==> src/rtl/cursor_tracker.sv <==
// ---------------------------------------------------------------------------
// cursor_tracker
//
// Accumulates relative mouse movement packets into an absolute (x, y) cursor
// position confined to [0, X_MAX] x [0, Y_MAX], and tracks button levels and
// press events.
//
// Each accepted packet (m_done_tick=1) adds its x/y deltas, scaled by
// 2^GAIN_SHIFT, to the current position. Results outside the window are
// clamped to the nearest bound (WRAP_MODE=0) or wrapped around modulo
// MAX+1 (WRAP_MODE=1). With Y_INVERT=1 a positive y delta moves the cursor
// towards y=0, matching a screen whose y axis grows downward.
//
// A recenter request reloads X_INIT/Y_INIT and takes priority over a packet
// in the same cycle; the packet's buttons are still taken. A packet may
// arrive on every cycle; there is no backpressure.
//
// Ports
//   clk          clock; all state changes on its rising edge
//   rst          synchronous active-high reset
//   m_done_tick  one-cycle strobe: xm/ym/btnm are valid this cycle
//   xm, ym       9-bit two's-complement movement deltas
//   btnm         button levels {middle, right, left}
//   recenter     one-cycle request to reload X_INIT/Y_INIT
//   x_pos, y_pos current cursor position
//   moved        one-cycle pulse: x_pos or y_pos changed at this edge
//   btn_held     registered button levels
//   btn_press    one-cycle rising-edge pulse per button
//   at_edge      {y at Y_MAX, y at 0, x at X_MAX, x at 0}
// ---------------------------------------------------------------------------
module cursor_tracker #(
   parameter int POS_W      = 14,
   parameter int X_MAX      = 6400,
   parameter int Y_MAX      = 4800,
   parameter int X_INIT     = 3200,
   parameter int Y_INIT     = 2400,
   parameter int GAIN_SHIFT = 1,
   parameter int WRAP_MODE  = 0,
   parameter int Y_INVERT   = 1
) (
   input  logic             clk,
   input  logic             rst,
   input  logic             m_done_tick,
   input  logic [8:0]       xm,
   input  logic [8:0]       ym,
   input  logic [2:0]       btnm,
   input  logic             recenter,
   output logic [POS_W-1:0] x_pos,
   output logic [POS_W-1:0] y_pos,
   output logic             moved,
   output logic [2:0]       btn_held,
   output logic [2:0]       btn_press,
   output logic [3:0]       at_edge
);

   // Arithmetic width: POS_W magnitude bits, GAIN_SHIFT bits of headroom for
   // the scaled delta, one bit of carry and one sign bit. Neither the sum of
   // a position and a delta nor the wrap correction can overflow it.
   localparam int AW = POS_W + GAIN_SHIFT + 2;

   localparam logic [POS_W-1:0] X_MAX_P  = POS_W'(X_MAX);
   localparam logic [POS_W-1:0] Y_MAX_P  = POS_W'(Y_MAX);
   localparam logic [POS_W-1:0] X_INIT_P = POS_W'(X_INIT);
   localparam logic [POS_W-1:0] Y_INIT_P = POS_W'(Y_INIT);

   localparam logic signed [AW-1:0] X_LIM  = AW'(X_MAX);
   localparam logic signed [AW-1:0] Y_LIM  = AW'(Y_MAX);
   localparam logic signed [AW-1:0] X_SPAN = AW'(X_MAX + 1);
   localparam logic signed [AW-1:0] Y_SPAN = AW'(Y_MAX + 1);

   // Exact sign extension of a 9-bit delta followed by the gain shift.
   function automatic logic signed [AW-1:0] scale_delta(input logic [8:0] raw);
      logic signed [AW-1:0] ext;
      ext = {{(AW-9){raw[8]}}, raw};
      return ext <<< GAIN_SHIFT;
   endfunction

   // Bring an out-of-window sum back into [0, lim]. A single wrap correction
   // is enough because a scaled delta never exceeds the span in magnitude.
   function automatic logic [POS_W-1:0] fold(input logic signed [AW-1:0] sum,
                                             input logic signed [AW-1:0] lim,
                                             input logic signed [AW-1:0] span);
      logic signed [AW-1:0] res;
      if (sum[AW-1]) begin
         res = (WRAP_MODE != 0) ? sum + span : '0;
      end else if (sum > lim) begin
         res = (WRAP_MODE != 0) ? sum - span : lim;
      end else begin
         res = sum;
      end
      return res[POS_W-1:0];
   endfunction

   logic signed [AW-1:0] x_ext;
   logic signed [AW-1:0] y_ext;
   logic signed [AW-1:0] dx;
   logic signed [AW-1:0] dy;
   logic [POS_W-1:0]     x_next;
   logic [POS_W-1:0]     y_next;

   // NOTE: every signal driven here gets a value on every path (the
   // assignments are unconditional), so no latch can be inferred.
   always_comb begin
      x_ext  = {{(AW-POS_W){1'b0}}, x_pos};
      y_ext  = {{(AW-POS_W){1'b0}}, y_pos};
      dx     = scale_delta(xm);
      dy     = (Y_INVERT != 0) ? -scale_delta(ym) : scale_delta(ym);
      x_next = fold(x_ext + dx, X_LIM, X_SPAN);
      y_next = fold(y_ext + dy, Y_LIM, Y_SPAN);
   end

   // NOTE: sequential state uses non-blocking assignments so every register
   // samples pre-edge values; the reset branch is checked first so it
   // overrides recenter and packets in the same cycle.
   always_ff @(posedge clk) begin
      if (rst) begin
         x_pos     <= X_INIT_P;
         y_pos     <= Y_INIT_P;
         moved     <= 1'b0;
         btn_held  <= 3'b000;
         btn_press <= 3'b000;
      end else begin
         moved     <= 1'b0;
         btn_press <= 3'b000;

         // Position: recenter beats a packet; moved only on an actual change,
         // so a zero delta or a clamp against a reached bound stays silent.
         if (recenter) begin
            x_pos <= X_INIT_P;
            y_pos <= Y_INIT_P;
            moved <= (x_pos != X_INIT_P) || (y_pos != Y_INIT_P);
         end else if (m_done_tick) begin
            x_pos <= x_next;
            y_pos <= y_next;
            moved <= (x_pos != x_next) || (y_pos != y_next);
         end

         // Buttons follow every packet, even one whose motion was discarded.
         if (m_done_tick) begin
            btn_held  <= btnm;
            btn_press <= btnm & ~btn_held;
         end
      end
   end

   assign at_edge = {y_pos == Y_MAX_P, y_pos == '0, x_pos == X_MAX_P, x_pos == '0};

endmodule

==> config.mk <==
export PLATFORM = ihp-sg13g2
export DESIGN_NAME = cursor_tracker
export DESIGN_NICKNAME = d
export VERILOG_FILES = /design/src/rtl/cursor_tracker.sv
export SDC_FILE = /design/constraint.sdc
export NUM_CORES = 1
export LEC_CHECK = 0
export BUFFER_PORTS_ARGS = -buffer_cell sg13g2_buf_2
export CAP_MARGIN = 30
export CORE_UTILIZATION = 45
export CTS_CLUSTER_SIZE = 4
export DETAILED_ROUTE_END_ITERATION = 7
export SYNTH_ARGS = -nofsm -noshare
export SYNTH_HDL_FRONTEND = slang
export SYNTH_SLANG_ARGS = --single-unit
==> constraint.sdc <==
create_clock -name clk -period 4.84 [get_ports clk]
set_clock_uncertainty 0.15 [all_clocks]
set_input_delay 0.242 -clock clk [delete_from_list [all_inputs] [get_ports clk]]
set_output_delay 0.242 -clock clk [all_outputs]
set_load 0.01 [all_outputs]
==> impl_metrics.json, run 1 <==
{
  "synth_mux_area_share_pct": 1.88,
  "multiInputGateArea_um2": 4450,
  "drv_slew": 0,
  "tritoncts": "built",
  "taps": 0,
  "worst_slew_margin_rel_pct": 81.5,
  "route.final.wire_length_um": 15900,
  "synth-xor-area-share_pct": 6.87,
  "max_cap_viol_count": 0,
  "gr-total-overflow": 0,
  "start_util_pct": 45.8,
  "ant_nets": 0,
  "worst_path_max_delay_cell": "a221oi_1",
  "die_area_um2": 24800,
  "worstSetupPathType": "reg2reg",
  "run_status": "finished, final reports clean",
  "drv_fanout": 0,
  "grt_setup_unrepaired": "false",
  "grt_pass1_vias": 4235,
  "area_fraction_in_compound_gates_after_synthesis_pct": 21.0,
  "register_area_um2": 1620,
  "numClockSinks": 33,
  "crit_path_start_kind": "flop",
  "drt_iter0_markers": 284,
  "leakagePower_uw": 0.468,
  "syn-mean-instance-area_um2": 12.0,
  "yosys_register_bits": 33,
  "core_area_um2": 14700,
  "worst-path-buf-inv": 0,
  "timing.final.setup_violations": 0,
  "drt_first_pass_iters": 4,
  "route.detailed.vias_per_inst": 6.31,
  "design.portCount": 64,
  "global_route.usage.total_pct": 8.77,
  "first_pass_grt_wire_length_um": 25400,
  "grt_start_max_net_pins": 9,
  "crit_fanout": 7,
  "startpoint": "y_pos[2]$_SDFFE_PP0P_",
  "drc_errors": 0,
  "crit-reg2reg-launch": "y_pos[2]$_SDFFE_PP0P_",
  "cts.clk_slew.worst_paths_ns": 0.05,
  "hold_class": "in2reg",
  "worstHoldStart": "btnm[1]",
  "critical_path_arrival_ns": 3.03,
  "cp-end-kind": "flop",
  "gp_congestion": 0.527,
  "nets": 676,
  "metal4_usage_pct": 0,
  "cts-root-buf": "buf_4",
  "share_of_post_route_cells_with_drive_strength_above_1_pct": 11.9,
  "htreeDepth": 3,
  "cts-root-to-sink-buffers": 2,
  "syn-instance-count": 563,
  "timing.final.crit_period_ns": 3.09,
  "use_metal2_pct": 20.0,
  "cpMostUsedCell": "a221oi_1",
  "die_height_um": 158,
  "critPathMaxStageDelay_ns": 0.41,
  "largest_family_of_logic_cells_by_synthesized_area": "simple AND/OR/NAND/NOR gates",
  "die_w_um": 158,
  "n_fill_cell": 952,
  "setup_tns_ns": 0,
  "timing_hold_violations_final": 0,
  "synth-seq-area-share_pct": 23.9,
  "final_util_pct": 51.0,
  "placement_rows": 32,
  "grt-busiest-layer": "Metal2",
  "antenna_cells_inserted": 0,
  "grt_use_metal3_pct": 15.5,
  "irDropWorstVdd_mv": 1.64,
  "min_period_over_period_pct": 63.8,
  "clk-insertion-delay-late_ns": 0.23,
  "cpLargestDelayFamily": "compound AO/OA/AOI/OAI gates",
  "areaGrowthSynthToFinish_pct": 11.3,
  "synth_cell_type_count": 36,
  "buffer_ports.inserted": 61,
  "tightestPinTransition_ns": 0.463,
  "max_clk_rate_ghz": 0.324,
  "synth_simple_gate_area_share_pct": 36.1,
  "cp.required_ns": 4.78,
  "synthesis_warning_total": 1,
  "num_vias": 4140,
  "syn_std_cell_area_um2": 6760,
  "power.density_cell_area_nw_per_um2": 97.1,
  "tritoncts.num_buffers": 9,
  "worstPathCellList": "nand2b_1 > a221oi_1 > o21ai_1 > o21ai_1 > mux2_1 > xnor2_1 > nor2b_1 > a221oi_1 > nand3_1 > a221oi_1 > and4_1 > and4_1 > a221oi_1",
  "detail_route.wl_per_cell_um": 24.2,
  "dpl.hpwl_um": 12800,
  "grt_antenna_before_repair": 0
}
[metal layers]
layer	up-vias	wire length (µm)
Metal5	-	0
Metal4	0	580
Metal3	124	7920
Metal2	1890	7380
Metal1	2126	-
[registers in the layout (all words and copies together), names as in the netlist]
signal,count
btn_held,3
btn_press,3
moved,1
x_pos,13
y_pos,13
[worst register-to-register path, stage delays in order (launching register included)]
cell and delay [ns]:
dfrbpq_1 0.24, nand2b_1 0.12, a221oi_1 0.17, o21ai_1 0.17
o21ai_1 0.31, mux2_1 0.30, xnor2_1 0.18, nor2b_1 0.11
a221oi_1 0.41, nand3_1 0.20, a221oi_1 0.17, and4_1 0.18
and4_1 0.16, a221oi_1 0.07
[kinds of logic after synthesis]
kind of cell / Yosys count
XOR/XNOR: 32
AO/OA/AOI/OAI: 137
flip-flops: 33
other: 2
multiplexers: 7
buffers and inverters: 90
AND/OR/NAND/NOR: 262
[cells in the mapped netlist]
cell	number	area share, %
nand3_1	28	3.8
a21o_1	13	2.4
dfrbpq_1	33	24
or4_1	5	1.1
and4_1	8	1.7
nor2b_1	15	2.0
tielo	1	0.11
buf_8	1	0.35
o21ai_1	46	6.2
nor3_2	4	0.97
nand2_1	37	4.0
a21oi_1	45	6.0
and2_1	13	1.7
buf_4	7	1.5
a21oi_2	1	0.21
a22oi_1	14	2.2
buf_1	41	4.4
buf_2	9	1.2
xor2_1	11	2.4
or2_1	13	1.7
nand3b_1	6	1.1
nor2_1	54	5.8
tiehi	1	0.11
nor2b_2	1	0.19
or3_1	8	1.5
nor2_2	1	0.16
xnor2_1	21	4.5
nand4_1	8	1.3
and3_1	7	1.3
nor4_1	15	2.4
nand2b_1	16	2.1
nand2_2	1	0.16
a221oi_1	18	3.9
inv_1	32	2.6
nor3_1	22	3.0
mux2_1	7	1.9
[power by group]
group | switching, µW | internal (µW)
clock network | 78.4 | 72.6
logic | 120 | 76.5
registers | 7.68 | 375
total | 206 | 524
[layout make-up]
class	count	share of cell area (%)
Multi-Input combinational cell	438	59.1
Sequential cell	33	21.5
Timing Repair Buffer	102	11.4
Tie cell	35	3.38
Inverter	32	2.32
Clock buffer	9	1.74
Clock inverter	7	0.507
[repair_timing]
item,4_1_cts,5_1_grt
hold endpoints to repair,0,3
setup buffers,0,0
hold buffers,0,1
gates resized for setup,0,0
[cell usage in the layout (no fill, tap or decap), types with 4 or more instances in the layout]
cell type  instances
a21o_1            13
a21oi_1           45
a221oi_1          18
a22oi_1           14
and2_1            13
and3_1             7
and4_1             8
buf_1             40
buf_2             61
buf_4              9
dfrbpq_1          33
inv_1             39
mux2_1             7
nand2_1           37
nand2b_1          16
nand3_1           28
nand3b_1           6
nand4_1            8
nor2_1            54
nor2b_1           15
nor3_1            22
nor3_2             4
nor4_1            15
o21ai_1           46
or2_1             13
or3_1              8
or4_1              5
tiehi             33
xnor2_1           21
xor2_1            11
[per-stage QoR]
| stage | total power [µW] | setup WS, ns | hold WS (ns) | instances | cell area [µm²] |
|---|---|---|---|---|---|
| finish | 730 | 1.75 | 0.0207 | 656 | 7520 |
| global route | 773 | 1.51 | 0.00532 | 656 | 7520 |
| CTS | 733 | 1.79 | 0.00143 | 655 | 7500 |
| detailed placement | 579 | 1.70 | 0.123 | 639 | 7340 |
| global placement | 577 | 1.74 | 0.119 | 639 | 7340 |
| floorplan | 531 | 2.40 | 0.130 | 596 | 7000 |
[final timing paths]
kind | endpoint | slack [ns] | cells after the start
setup / recovery | moved$_SDFF_PP0_ | 1.75 | 13
hold reg to reg | btn_press[0]$_SDFF_PP0_ | 0.13 | 1
setup reg to reg | moved$_SDFF_PP0_ | 1.75 | 13
hold / removal | btn_press[1]$_SDFF_PP0_ | 0.02 | 3
No activity file was read; power rests on OpenSTA's default activity.
==> run 2: changes to the inputs <==
Settings changed: ABC_AREA set to 1, PLACE_DENSITY set to 0.66.
Clock period 4.84 ns to 2.9 ns, I/O delays scaled along.
==> run 2 against run 1 <==
Compared with the run above: total power up 71%; synthesized cell count down 14%; critical path type unchanged; global-route usage down 0.98 points; routed wire length down 23%; largest cell class unchanged; worst setup slack worse by 1.5 ns; sequential power up 71%; first-iteration DRC count down 25%; clock power up 60%; cell count down 11%; die area down 13%; count of clock-buffer cells in the layout unchanged.
==> impl_metrics.json, run 2 <==
{
  "numClockSinks": 33,
  "drt_first_pass_iters": 4,
  "tritoncts.num_buffers": 9,
  "design.portCount": 64,
  "timing.final.crit_period_ns": 2.65,
  "cp-end-kind": "flop",
  "clk-insertion-delay-late_ns": 0.22,
  "grt_pass1_vias": 3156,
  "synth_simple_gate_area_share_pct": 36.9,
  "tritoncts": "built",
  "timing_hold_violations_final": 0,
  "synthMostInstantiatedCell": "nand2_1",
  "die_w_um": 147,
  "max_clk_rate_ghz": 0.377,
  "drv_fanout": 0,
  "worstHoldStart": "rst",
  "drc_errors": 0,
  "hold_class": "in2reg",
  "syn-instance-count": 483,
  "antenna_cells_inserted": 0,
  "gp_congestion": 0.489,
  "worst_slew_margin_rel_pct": 88.7,
  "num_vias": 3131,
  "global_route.usage.total_pct": 7.79,
  "crit_fanout": 8,
  "layout_common_cells": "83 x nand2_1, 62 x inv_1, 61 x buf_2, 44 x nor2_1, 42 x nand3_1",
  "hold_slack_ns": 0.0152,
  "die_height_um": 147,
  "reg_top3": "x_pos (13), y_pos (13)",
  "share_of_post_route_cells_with_drive_strength_above_1_pct": 17.3,
  "grt_setup_unrepaired": "false",
  "drt_iter0_markers": 212,
  "synthDominantCellAreaShare_pct": 28.7,
  "worstSetupPathType": "reg2reg",
  "worst_path_max_delay_cell": "dfrbpq_1",
  "grt_antenna_before_repair": 0,
  "core_area_um2": 12200,
  "cts-root-buf": "buf_4",
  "cpMostUsedCell": "nand2_2",
  "start_util_pct": 46.2,
  "design_power_uw": 1250,
  "gr-total-overflow": 0,
  "tightestPinTransition_ns": 0.284,
  "timing.final.setup_violations": 0,
  "hold_path_end": "moved$_SDFF_PP0_",
  "setup_tns_ns": 0,
  "crit_path_start_kind": "flop",
  "synthTopCellsByCount": "83 x nand2_1, 55 x inv_1, 44 x nor2_1, 42 x nand3_1",
  "cts.clk_slew.worst_paths_ns": 0.04,
  "power.density_cell_area_nw_per_um2": 192,
  "areaGrowthSynthToFinish_pct": 15.5,
  "synth_mux_area_share_pct": 0,
  "route.final.wire_length_um": 12200,
  "ant_nets": 0,
  "timing.reg2reg.setup_slack_ns": 0.25,
  "first_pass_grt_wire_length_um": 19500,
  "area_fraction_in_compound_gates_after_synthesis_pct": 12.2,
  "critPathMaxStageDelay_ns": 0.26,
  "leakagePower_uw": 0.375,
  "irDropWorstVdd_mv": 2.50,
  "route.detailed.vias_per_inst": 5.35,
  "taps": 0,
  "mostFrequentLayoutCell": "nand2_1",
  "crit-reg2reg-launch": "y_pos[2]$_SDFFE_PP0P_",
  "cts.repair.resized": 0,
  "hold_path_depth": 4,
  "largest_family_of_logic_cells_by_synthesized_area": "simple AND/OR/NAND/NOR gates",
  "buffer_ports.inserted": 61,
  "synth.area.top_cells": "dfrbpq_1 29%, nand2_1 11%, nand3_1 6.8%, xnor2_1 5.9%, nor2_1 5.7%",
  "synth-xor-area-share_pct": 10.8,
  "synthesis_warning_total": 1,
  "min_period_over_period_pct": 91.5,
  "syn_std_cell_area_um2": 5640,
  "synth_cell_type_count": 30,
  "cp.required_ns": 2.85,
  "crit-reg2reg-capture": "moved$_SDFF_PP0_",
  "nets": 605,
  "run_status": "finished, final reports clean",
  "max_cap_viol_count": 0,
  "placement_rows": 29,
  "detail_route.wl_per_cell_um": 20.8,
  "yosys_most_used_dff": "dfrbpq_1",
  "grt_start_max_net_pins": 9,
  "drv_slew": 0,
  "yosys.area.top_type": "dfrbpq_1",
  "htreeDepth": 3,
  "dpl.hpwl_um": 10200,
  "worst-r2r-cell-count": 25,
  "critical_path_arrival_ns": 2.61,
  "syn-mean-instance-area_um2": 11.7,
  "synth-seq-area-share_pct": 28.7,
  "die_area_um2": 21600,
  "yosys_register_bits": 33,
  "cts-root-to-sink-buffers": 2
}
-- run 2: logic make-up after synthesis --
family                 Yosys count
XOR/XNOR                        42
AO/OA/AOI/OAI                   73
buffers and inverters           88
AND/OR/NAND/NOR                245
flip-flops                      33
other                            2
-- run 2: worst max-delay path, delay by kind of cell (launching register included) --
family	cells	cell delay, ns
xor+xnor	1	0.13
simple gates	19	1.54
flops	1	0.26
compound gates	3	0.26
buf+inv	2	0.21
-- run 2: worst max path at each step --
stage                               start  slack [ns]  cells past startpoint                to
floorplan           y_pos[2]$_SDFFE_PP0P_        0.62                     26  moved$_SDFF_PP0_
global placement    x_pos[1]$_SDFFE_PP0P_        0.36                     21  moved$_SDFF_PP0_
detailed placement  y_pos[2]$_SDFFE_PP0P_        0.26                     25  moved$_SDFF_PP0_
CTS                 y_pos[2]$_SDFFE_PP0P_        0.25                     25  moved$_SDFF_PP0_
global route        y_pos[2]$_SDFFE_PP0P_      0.0009                     26  moved$_SDFF_PP0_
finish              y_pos[2]$_SDFFE_PP0P_        0.25                     25  moved$_SDFF_PP0_
-- run 2: where the power goes --
group,internal (µW),switching (µW)
Clock,121,120
Combinational,138,218
Sequential,631,22.3
Total,889,360
-- run 2: cell type report --
cell class                 count  area, µm²
clock inverter                 7       38.1
clock buffer                   9        131
tie                           35        254
timing repair buffer          82        758
sequential                    33       1620
inverter                      59        332
multi-input combinational    360       3380
fill                         776       5700
-- run 2: metrics by stage --
| stage | instance area (µm²) | instances | utilization, % | setup slack, ns |
|---|---|---|---|---|
| 2_1_floorplan | 5880 | 516 | - | 0.623 |
| 3_3_place_gp | 6250 | 564 | 51.2 | 0.360 |
| 3_5_place_dp | 6250 | 564 | 51.2 | 0.257 |
| 4_1_cts | 6490 | 584 | 53.1 | 0.250 |
| 5_1_grt | 6510 | 585 | 53.3 | 0.000928 |
| 6_report | 6510 | 585 | 53.3 | 0.246 |
-- run 2: timing repair --
item,in CTS,in global routing
setup buffers,0,1
hold buffers,4,0
endpoints found under the hold margin,7,0
endpoints found under the setup margin,0,1
-- run 2: per-layer routing --
metal | wire [µm] | global-route usage [%] | vias to the layer above
Metal5 | 15 | 0 | -
Metal4 | 462 | 0 | 2
Metal3 | 5110 | 11.5 | 58
Metal2 | 6610 | 20.8 | 1337
Metal1 | - | - | 1734
==> run 3: changes to the inputs <==
Settings changed: PLACE_DENSITY 0.66 to 0.69.
Clock period 2.9 ns to 2.37 ns, I/O delays scaled along.
==> run 3 against run 2 <==
Compared with the run above: the run now ends with setup timing unresolved; critical path depth increased by 2; count of clock-buffer cells in the layout did not move; sequential share of layout area fell by 2.0 points; global-route usage grew 0.82 points; highest routed layer unchanged; total power up 30%; critical endpoint unchanged; design area grew 9.1%; clock power increased by 23%; via count is 12% higher; hold slack improved by 0.038 ns; non-clock buffer count rose by 61.
==> impl_metrics.json, run 3 (synthesis results as in run 2) <==
{
  "die_height_um": 147,
  "clkPwrFrac_pct": 18.3,
  "reg_top3": "x_pos (13), y_pos (13)",
  "taps": 0,
  "worst-r2r-cell-count": 27,
  "max_cap_viol_count": 0,
  "num_vias": 3510,
  "grt_antenna_before_repair": 0,
  "design_power_uw": 1620,
  "gp_congestion": 0.501,
  "power.density_cell_area_nw_per_um2": 228,
  "antenna_cells_inserted": 0,
  "timing.final.crit_period_ns": 2.41,
  "crit_fanout": 5,
  "crit_path_start_kind": "flop",
  "run_status": "finished, violations left",
  "nets": 666,
  "start_util_pct": 46.2,
  "n_fill_cell": 767,
  "max_clk_rate_ghz": 0.415,
  "worst_path_max_delay_cell": "dfrbpq_2",
  "min_period_over_period_pct": 102,
  "grt_use_metal3_pct": 12.0,
  "cpLargestDelayFamily": "simple AND/OR/NAND/NOR gates",
  "crit-reg2reg-capture": "moved$_SDFF_PP0_",
  "combinational_group_share_of_total_power_pct": 32.6,
  "design.portCount": 64,
  "tritoncts.num_buffers": 9,
  "route.final.wire_length_um": 13200,
  "hold_path_end": "x_pos[1]$_SDFFE_PP0P_",
  "final_util_pct": 58.2,
  "grt_setup_unrepaired": "true",
  "ant_nets": 0,
  "dpl_worst_slack_ns": -0.0829,
  "layout_common_cells": "72 x nand2_1, 71 x buf_1, 64 x buf_2, 62 x inv_1, 42 x nand3_1",
  "drc_errors": 0,
  "areaGrowthSynthToFinish_pct": 26.0,
  "die_area_um2": 21600,
  "first_pass_grt_wire_length_um": 21400,
  "cts-root-to-sink-buffers": 2,
  "crit-reg2reg-launch": "x_pos[2]$_SDFFE_PP0P_",
  "global_route.usage.total_pct": 8.61,
  "swShare_pct": 29.3,
  "critical_path_arrival_ns": 2.37,
  "dpl.hpwl_um": 10600,
  "final_critical_path_setup_slack_ns": -0.0407,
  "worst-path-buf-inv": 2,
  "route.detailed.vias_per_inst": 5.43,
  "worstSetupPathType": "reg2reg",
  "drt_first_pass_iters": 5,
  "tritoncts": "built",
  "clk-insertion-delay-late_ns": 0.23,
  "use_metal2_pct": 23.5,
  "timing_hold_violations_final": 0,
  "irDropWorstVdd_mv": 2.29,
  "drv_slew": 0,
  "setup_tns_ns": -0.0407,
  "drt_iter0_markers": 247,
  "core_area_um2": 12200,
  "cts-root-buf": "buf_4",
  "share_of_post_route_cells_with_drive_strength_above_1_pct": 20.9,
  "mostFrequentLayoutCell": "nand2_1",
  "buffer_ports.inserted": 61,
  "hold_class": "in2reg",
  "leakagePower_uw": 0.339,
  "p_seq_share_pct": 49.1,
  "critPathMaxStageDelay_ns": 0.20,
  "cp.required_ns": 2.33,
  "violations": "setup timing",
  "cts.clk_slew.worst_paths_ns": 0.04,
  "gr-total-overflow": 0,
  "numClockSinks": 33,
  "worstHoldStart": "xm[0]",
  "drv_fanout": 0,
  "timing.final.setup_violations": 1,
  "tightestPinTransition_ns": 0.432,
  "grt_pass1_vias": 3467,
  "grt_start_max_net_pins": 9,
  "metal4_usage_pct": 0.343,
  "worst_slew_margin_rel_pct": 82.8,
  "placement_rows": 29,
  "die_w_um": 147,
  "detail_route.wl_per_cell_um": 20.5,
  "internal-power_uw": 1140,
  "timing.reg2reg.setup_slack_ns": -0.04,
  "grt-busiest-layer": "Metal2",
  "htreeDepth": 3,
  "cpMostUsedCell": "nand2_2",
  "cp-end-kind": "flop",
  "hold_path_depth": 4,
  "power.switching_uw": 474
}
## run 3: repair_timing
action,CTS,global route
hold endpoints to repair,9,0
resized for setup,26,6
hold buffers,6,0
endpoints found under the setup margin,1,2
setup buffers,27,7
pin swaps,17,7
## run 3: layout make-up
| class | count | area [µm²] | share of cell area [%] |
|---|---|---|---|
| inverters | 59 | 332 | 4.67 |
| clock buffers | 9 | 131 | 1.84 |
| clock inverters | 7 | 38.1 | 0.536 |
| repair buffers | 143 | 1240 | 17.5 |
| tie cells | 35 | 254 | 3.58 |
| multi-input cells | 360 | 3490 | 49.1 |
| flip-flops and latches | 33 | 1620 | 22.9 |
## run 3: metal layers
metal   vias to the layer above  wire length [µm]  share of wire [%]
Metal1                     1863                 -                  -
Metal2                     1526              7210                 54
Metal3                      119              5300                 40
Metal4                        2               732                5.5
Metal5                        -                 1             0.0076
## run 3: worst reg2reg max path, stage by stage, from the launching register on
cell and delay [ns]:
dfrbpq_2 0.20, nor2_1 0.09, o21ai_1 0.09, nand2_2 0.04
nand2_2 0.06, nand2_2 0.04, nand2_2 0.06, nand2_2 0.04
nand3_1 0.09, nand3_1 0.07, nand3_1 0.12, buf_1 0.10
nand2_1 0.03, nand2_1 0.05, nand2_1 0.06, o21ai_1 0.06
nor2_1 0.06, nor2_1 0.05, nand2_2 0.05, buf_2 0.11
nand3_1 0.12, xnor2_1 0.15, nor2_1 0.08, nand2_1 0.06
nor2_1 0.06, nand3_1 0.09, nand2_1 0.06, a21oi_2 0.05
## run 3: power by group through the flow
stage | logic (µW) | clock network, µW | registers, µW
finish | 528 | 296 | 795
global route | 591 | 326 | 797
CTS | 518 | 302 | 795
detailed placement | 459 | 0 | 802
global placement | 452 | 0 | 801
floorplan | 333 | 0 | 797
## run 3: worst max path at each step
| stage | startpoint | end | slack, ns | cells past startpoint |
|---|---|---|---|---|
| 6_report | x_pos[2]$_SDFFE_PP0P_ | moved$_SDFF_PP0_ | -0.04 | 27 |
| 5_1_grt | x_pos[2]$_SDFFE_PP0P_ | moved$_SDFF_PP0_ | -0.30 | 28 |
| 4_1_cts | y_pos[2]$_SDFFE_PP0P_ | moved$_SDFF_PP0_ | 0.0005 | 28 |
| 3_5_place_dp | x_pos[2]$_SDFFE_PP0P_ | moved$_SDFF_PP0_ | -0.08 | 23 |
| 3_3_place_gp | xm[0] | moved$_SDFF_PP0_ | -0.02 | 26 |
| 2_1_floorplan | y_pos[2]$_SDFFE_PP0P_ | moved$_SDFF_PP0_ | 0.09 | 26 |
## run 3: through the flow
| stage | area (µm²) | std cells | hold WS, ns |
|---|---|---|---|
| floorplan | 5880 | 516 | 0.0701 |
| global placement | 6500 | 597 | 0.112 |
| detailed placement | 6500 | 597 | 0.120 |
| CTS | 7070 | 645 | 0.0455 |
| global route | 7110 | 646 | 0.0574 |
| finish | 7110 | 646 | 0.0535 |
